## src/rtl/lrf_pixel_packer.sv

```systemverilog
// Packs a 1-pixel-per-beat 8-bit stream into PIXELS_PER_BEAT-pixel beats with frame-aligned tlast.
// Optional macro FRAME_CNT_EN builds the completed-frame counter; otherwise frame_count is tied to 0.
module lrf_pixel_packer #(
  parameter  int PIXELS_PER_BEAT = 8,
  parameter  int IMAGE_DIM       = 16,
  localparam int DATA_WIDTH      = 8 * PIXELS_PER_BEAT,
  localparam int BEATS_PER_IMAGE = IMAGE_DIM * IMAGE_DIM / PIXELS_PER_BEAT
) (
  input  logic                  clk,
  input  logic                  aresetn,
  input  logic [7:0]            s_tdata,
  input  logic                  s_tvalid,
  output logic                  s_tready,
  input  logic                  s_tlast,
  output logic [DATA_WIDTH-1:0] m_tdata,
  output logic                  m_tvalid,
  input  logic                  m_tready,
  output logic                  m_tlast,
  output logic                  err_early,
  output logic                  err_late,
  output logic [15:0]           frame_count
);

  localparam int PIX_W  = (PIXELS_PER_BEAT > 1) ? $clog2(PIXELS_PER_BEAT) : 1;
  localparam int BEAT_W = (BEATS_PER_IMAGE > 1) ? $clog2(BEATS_PER_IMAGE) : 1;
  localparam logic [PIX_W-1:0]  LAST_PIX  = PIX_W'(PIXELS_PER_BEAT - 1);
  localparam logic [BEAT_W-1:0] LAST_BEAT = BEAT_W'(BEATS_PER_IMAGE - 1);

  logic [DATA_WIDTH-1:0] r_asm;
  logic [PIX_W-1:0]      r_pix_idx;
  logic [BEAT_W-1:0]     r_beat_cnt;
  logic [DATA_WIDTH-1:0] r_m_data;
  logic                  r_m_valid;
  logic                  r_m_last;
  logic                  r_err_early;
  logic                  r_err_late;

  logic                  w_acc;
  logic                  w_last_pix;
  logic                  w_boundary;
  logic [DATA_WIDTH-1:0] w_beat;

  assign s_tready   = aresetn && (!r_m_valid || m_tready);
  assign w_acc      = s_tvalid && s_tready;
  assign w_last_pix = (r_pix_idx == LAST_PIX);
  assign w_boundary = w_last_pix && (r_beat_cnt == LAST_BEAT);

  // Pixel 0 of a beat lives in the most-significant byte.
  always_comb begin
    w_beat = r_asm;
    for (int unsigned k = 0; k < PIXELS_PER_BEAT; k++) begin
      if (r_pix_idx == PIX_W'(k))
        w_beat[(PIXELS_PER_BEAT - 1 - k) * 8 +: 8] = s_tdata;
    end
  end

  always_ff @(posedge clk or negedge aresetn) begin
    if (!aresetn) begin
      r_asm       <= '0;
      r_pix_idx   <= '0;
      r_beat_cnt  <= '0;
      r_m_data    <= '0;
      r_m_valid   <= 1'b0;
      r_m_last    <= 1'b0;
      r_err_early <= 1'b0;
      r_err_late  <= 1'b0;
    end else begin
      if (r_m_valid && m_tready)
        r_m_valid <= 1'b0;
      if (w_acc) begin
        if (s_tlast && !w_boundary) begin
          // Early end: unfilled bytes of r_asm are already zero, so the beat is zero-padded.
          r_m_data    <= w_beat;
          r_m_valid   <= 1'b1;
          r_m_last    <= 1'b1;
          r_asm       <= '0;
          r_pix_idx   <= '0;
          r_beat_cnt  <= '0;
          r_err_early <= 1'b1;
        end else if (w_last_pix) begin
          r_m_data   <= w_beat;
          r_m_valid  <= 1'b1;
          r_m_last   <= w_boundary;
          r_asm      <= '0;
          r_pix_idx  <= '0;
          r_beat_cnt <= w_boundary ? '0 : r_beat_cnt + 1'b1;
          if (w_boundary && !s_tlast)
            r_err_late <= 1'b1;
        end else begin
          r_asm     <= w_beat;
          r_pix_idx <= r_pix_idx + 1'b1;
        end
      end
    end
  end

  assign m_tdata   = r_m_data;
  assign m_tvalid  = r_m_valid;
  assign m_tlast   = r_m_last;
  assign err_early = r_err_early;
  assign err_late  = r_err_late;

`ifdef FRAME_CNT_EN
  logic [15:0] r_frame_cnt;

  always_ff @(posedge clk or negedge aresetn) begin
    if (!aresetn)
      r_frame_cnt <= '0;
    else if (r_m_valid && m_tready && r_m_last)
      r_frame_cnt <= r_frame_cnt + 16'd1;
  end

  assign frame_count = r_frame_cnt;
`else
  assign frame_count = '0;
`endif

endmodule

```

## config.mk

```make
export PLATFORM = asap7
export DESIGN_NAME = lrf_pixel_packer
export DESIGN_NICKNAME = d
export VERILOG_FILES = /design/src/rtl/lrf_pixel_packer.sv
export SDC_FILE = /design/constraint.sdc
export NUM_CORES = 1
export LEC_CHECK = 0
export BUFFER_PORTS_ARGS = -buffer_cell BUFx2_ASAP7_75t_R
export CELL_PAD_IN_SITES_DETAIL_PLACEMENT = 0
export CELL_PAD_IN_SITES_GLOBAL_PLACEMENT = 1
export CORE_AREA = 1 1 16.3 16.5
export CORNER = TC
export DETAILED_ROUTE_END_ITERATION = 7
export DIE_AREA = 0 0 17.3 17.5
export GPL_TIMING_DRIVEN = 0
export MAX_ROUTING_LAYER = M5
export PLACE_DENSITY = 0.79
export SYNTH_ARGS = -nofsm -noshare
export SYNTH_HDL_FRONTEND = slang
export SYNTH_SLANG_ARGS = --single-unit
export TNS_END_PERCENT = 30
```

## constraint.sdc

```tcl
# times in ps, capacitances in fF
create_clock -name clk -period 277 [get_ports clk]
set_input_delay 83.1 -clock clk [delete_from_list [all_inputs] [get_ports clk]]
set_output_delay 83.1 -clock clk [all_outputs]
set_load 2 [all_outputs]
```

; ---- After elaboration in Yosys (flattened, before gate mapping)
; Index checks and enable logic that the tools add are counted.
[classes]
n_mux = 23
addsub = 2
n_reduce_logical = 15
bitwise = 1
n_eq_ne = 8
[op_table]
columns = op, count
row1 = 64-bit two-way mux, 4
row2 = 8-bit two-way mux, 8
row3 = 5-bit two-way mux, 3
row4 = 3-bit equality test (second input constant), 4
row5 = 3-bit by 2-bit equality test with 1-bit output (second input constant), 2
row6 = 1-bit logical AND, 6
row7 = 1-bit two-way mux, 6
row8 = 3-bit two-way mux, 2
row9 = 5-bit by 1-bit adder with 5-bit output (second input constant), 1
row10 = 5-bit equality test (second input constant), 1
row11 = 2-bit AND reduction, 2
row12 = 4-bit AND reduction, 1
row13 = 3-bit by 1-bit adder with 3-bit output (second input constant), 1
row14 = 3-bit by 1-bit equality test with 1-bit output (second input constant), 1
row15 = 1-bit zero test, 3
row16 = 3-bit zero test, 1
row17 = 2-bit nonzero test, 1
row18 = 1-bit logical OR, 1
row19 = 1-bit NOT, 1
[totals]
inputBits = 13
reg_bits = 140
wordCells = 57
output_inout_bits = 85

; ---- Logic depth before layout (Yosys ltp)
[depth]
depth_word = 6
depth_mapped = 7
ltp_nobuf = 4

; ---- Worst setup path after synthesis
; OpenSTA, ideal clock, no wires.
[synth_timing]
kind = input port to flip-flop
startpoint = input port s_tvalid
endpoint = register r_m_data[54], in the netlist m_tdata[54]
cell_stages = 6
setup_time_ps = 26.0
required_ps = 251.0
slack_ps = -7.2
t_arrival_ps = 258.2
cell_sequence = OA211x2 -> BUFx6f -> OA21x2 -> BUFx6f -> OA211x2 -> AOI21x1
[synth_between]
elab_chain_len = 2
[synth_lines]
columns = item, line
row1 = from (decl), 12  ; input logic s_tvalid,
row2 = 1-bit logical AND, 44  ; assign w_acc = s_tvalid && s_tready;
row3 = 2-bit AND reduction (no line), --
row4 = to (signal assigned), 73  ; r_m_data <= w_beat;
row5 = to (signal assigned), 81  ; r_m_data <= w_beat;
row6 = to (decl), 32  ; logic [DATA_WIDTH-1:0] r_m_data;
; No other way between the ends.
; A chain may end at the register's enable or synchronous reset.

; ---- Final worst setup path
[layout_timing]
startpoint = register r_m_valid, in the netlist m_tvalid
endpoint = register r_m_data[23], in the netlist m_tdata[23]
[layout_between]
elab_chain_len = 5
[layout_lines]
columns = item, line
row1 = from (decl), 33  ; logic r_m_valid;
row2 = from (signal assigned), 63  ; r_m_valid <= 1'b0;
row3 = from (signal assigned), 69  ; r_m_valid <= 1'b0;
row4 = from (signal assigned), 74  ; r_m_valid <= 1'b1;
row5 = 1-bit zero test, 43  ; assign s_tready = aresetn && (!r_m_valid || m_tready);
row6 = 1-bit logical OR, 43
row7 = 1-bit logical AND, 43
row8 = 1-bit logical AND, 44
row9 = 2-bit AND reduction (no line), --
; No other way between the ends.

==> flow_summary.toml <==
[synthesis]
synthFlopType = "DFFASRHQNx1"
synth_area_per_cell_um2 = 0.1495
synth.most_common_cell = "DFFASRHQNx1"
syn_area_um2 = 99.26
synthTopCellsByCount = "DFFASRHQNx1, INVx1, OA211x2"
synth_cell_types = 28
synth-seq-cells = 140
ys_async_sr_fraction = 1.000
synth.area.top_cells = "DFFASRHQNx1, OA211x2, AOI21x1, AO32x1, INVx1"
synth_largest_area_cell = "DFFASRHQNx1"
synth_cells = 664
synth_top_area_frac = 0.5347
synth_warnings = 1
seq_area_frac_synth = 0.5347

[die]
start_util = 0.4235
die_h_um = 17.50
die_area_um2 = 302.8
io_pins = 98
die_w_um = 17.30
num_rows = 57
fp.coreArea_um2 = 234.4

[power_and_ir_drop]
p_comb_frac = 0.341
intPower_mw = 1.287
power_switching_mw = 0.7239
powerDensity_nw_per_um2 = 16070
pwr-share-seq = 0.366
ir_drop_mv = 5.225
p_clk_frac = 0.292
p_leak_nw = 90.86
total_power_mw = 2.011
p_sw_frac = 0.3599

[global_route]
grt_pass1_vias = 6623
grt_overflow = 0
grt_max_degree = 37
grt_pass1_wl_mm = 3.645
track_usage = 0.1274

[cts]
clock-sinks = 140
cts-root-buf = "BUFx4"
cts_max_level = 4
cts-buffers-inserted = 17
cts_tree = "built"
clock_path_buffers = 2
clock_latency_ps = 85
clkTransAtPathRegs_ps = 17

[outcome]
status = "complete, but fails checks"
violations = "setup timing"

[setup_path]
cp.required_ps = 340
cp-end-kind = "flop"
worstSetupStartpointType = "flop"
worst_path_max_delay_cell = "DFFASRHQNx1"
crit_fanout = 7
cp_slowest_stage_delay_ps = 67
crit_arrival_ps = 355
cp_cell_sequence = "BUFx3 > OA211x2 > BUFx6f > OA21x2 > BUFx6f > OA211x2 > AOI21x1"
critPathKind = "reg2reg"

[finish]
fin_area_um2 = 125.1
regArea_um2 = 53.07
fin_util = 0.5339
multi_input_area_um2 = 34.66
nets = 951
layout-area-overhead-vs-synth_pct = 26.06
layoutNonFillerInstCount = 1065
diodes = 0
drive_above_1_share = 0.3113
n_fill_cell = 1271

[sta]
setup_violations = 64
relSlewSlack = 0.7059
slew_viol_final = 0
final_hold_viol_count = 0
whs_ps = 9.405
skew_ps = 5.603
fmax_mhz = 3423
fin_ws_ps = -15.17
post-route-period-util = 1.055
min_period_ps = 292.2
rsz0062_at_grt = "true"
tightestPinTransition_ps = 94.13

[worst_hold_path]
worstHoldPathType = "in2reg"

[drt]
vias_per_cell = 6.961
wl_per_cell_um = 2.254
wl_m4_um = 284
wl_m3_mm = 1.184
ant_nets = 0
drt_wl_total_mm = 2.400
drc = 0
wl_m2_um = 871
first_pass_iters = 4
drt_iter0_drc = 267
dr_total_vias = 7413

[place]
place_inst = 1007
placed_cell_area_um2 = 115.8
routabilityCongestion = 0.6089
dp_hpwl_mm = 1.581
io_buffers = 72

[flow_run]
cap_violations = 0
==> registers in the layout, summed over array words and instances (netlist names) <==
name,flops
err_early,1
r_pix_idx,3
err_late,1
m_tvalid,1
m_tlast,1
r_beat_cnt,5
r_asm,64
m_tdata,64
==> what timing repair did <==
item / in CTS / in global routing
cloned: 12 / 0
pin swaps: 11 / 5
endpoints found under the hold margin: 20 / 0
hold buffers: 1 / 0
setup buffers: 14 / 2
endpoints found under the setup margin: 139 / 111
gates resized for setup: 25 / 27
==> layout by cell type (no fill, tap or decap), types with 3 or more instances in the layout <==
master | synthesis | routed
AO32x1 | 57 | 57
BUFx8 | 0 | 4
BUFx3 | 8 | 49
BUFx16f | 0 | 5
AOI21x1 | 65 | 65
BUFx2 | 49 | 92
TIEHIx1 | 1 | 140
OR4x1 | 17 | 17
DFFASRHQNx1 | 140 | 140
AO21x1 | 25 | 25
OA211x2 | 67 | 67
BUFx6f | 8 | 17
AND2x2 | 5 | 5
AND3x1 | 5 | 4
INVx4 | 0 | 3
TIELOx1 | 1 | 16
NOR2x1 | 13 | 11
INVx1 | 135 | 135
NAND2x1 | 17 | 16
OAI21x1 | 6 | 6
OR3x1 | 20 | 20
NAND2x2 | 2 | 3
BUFx10 | 0 | 19
OR2x2 | 11 | 11
INVx3 | 0 | 4
OA21x2 | 3 | 5
==> through the flow <==
step / worst slack, ps / TNS (ps)
finish: -15.17 / -505.3
global route: -20.22 / -932.6
CTS: -11.00 / -252.5
detailed placement: -175.6 / -19836
global placement: -388.5 / -57781
floorplan: -6.459 / -316.1
==> logic make-up after synthesis <==
group | Yosys count | share of synthesized area
other cells | 2 | 0.0008813
flops | 140 | 0.5347
simple gates | 92 | 0.08622
buf+inv | 204 | 0.1193
compound gates | 224 | 0.2557
xor+xnor | 2 | 0.003231
==> per-layer routing <==
metal,GRT usage,part of all wire,up-vias
M5,0.02144,0.025,0
M1,-,-,2660
M6,-,0,0
M2,0.2323,0.36,4122
M4,0.03066,0.12,79
M3,0.1952,0.49,552
M7,-,0,-
==> final timing paths <==
check	startpoint	end	slack [ps]	depth (start not counted)
max	m_tvalid	m_tdata[23]	-15	7
min	m_tready	m_tvalid	9	2
max reg2reg	m_tvalid	m_tdata[23]	-15	7
min reg2reg	err_early	err_early	56	1
max in group asynchronous	aresetn	m_tdata[60]	193	3
min in group asynchronous	aresetn	r_asm[56]	21	2
==> power groups by stage <==
stage          logic [mW]  registers, mW  clock network (mW)
4_1_cts             0.673          0.739               0.591
3_5_place_dp        0.652          0.750                   0
3_3_place_gp        0.642          0.749                   0
2_1_floorplan       0.480          0.737                   0
5_1_grt             0.722          0.746               0.610
6_report            0.687          0.737               0.588
==> final cells by class <==
cell class                      count  area share
Sequential cell                   140      0.4241
Multi-Input combinational cell    320      0.2770
Timing Repair Buffer              101     0.08122
Tie cell                          156     0.05453
Inverter                          137     0.04812
Buffer                             65     0.04684
Clock buffer                       24     0.03636
Tap cell                          114     0.02657
Clock inverter                      8    0.005244
==> worst max-delay path: cells and delay by family (launching register included) <==
kind / cells / cell delay, ps
flops: 1 / 67
compound gates: 4 / 122
buf+inv: 3 / 78
No activity file was read; power rests on OpenSTA's default activity.
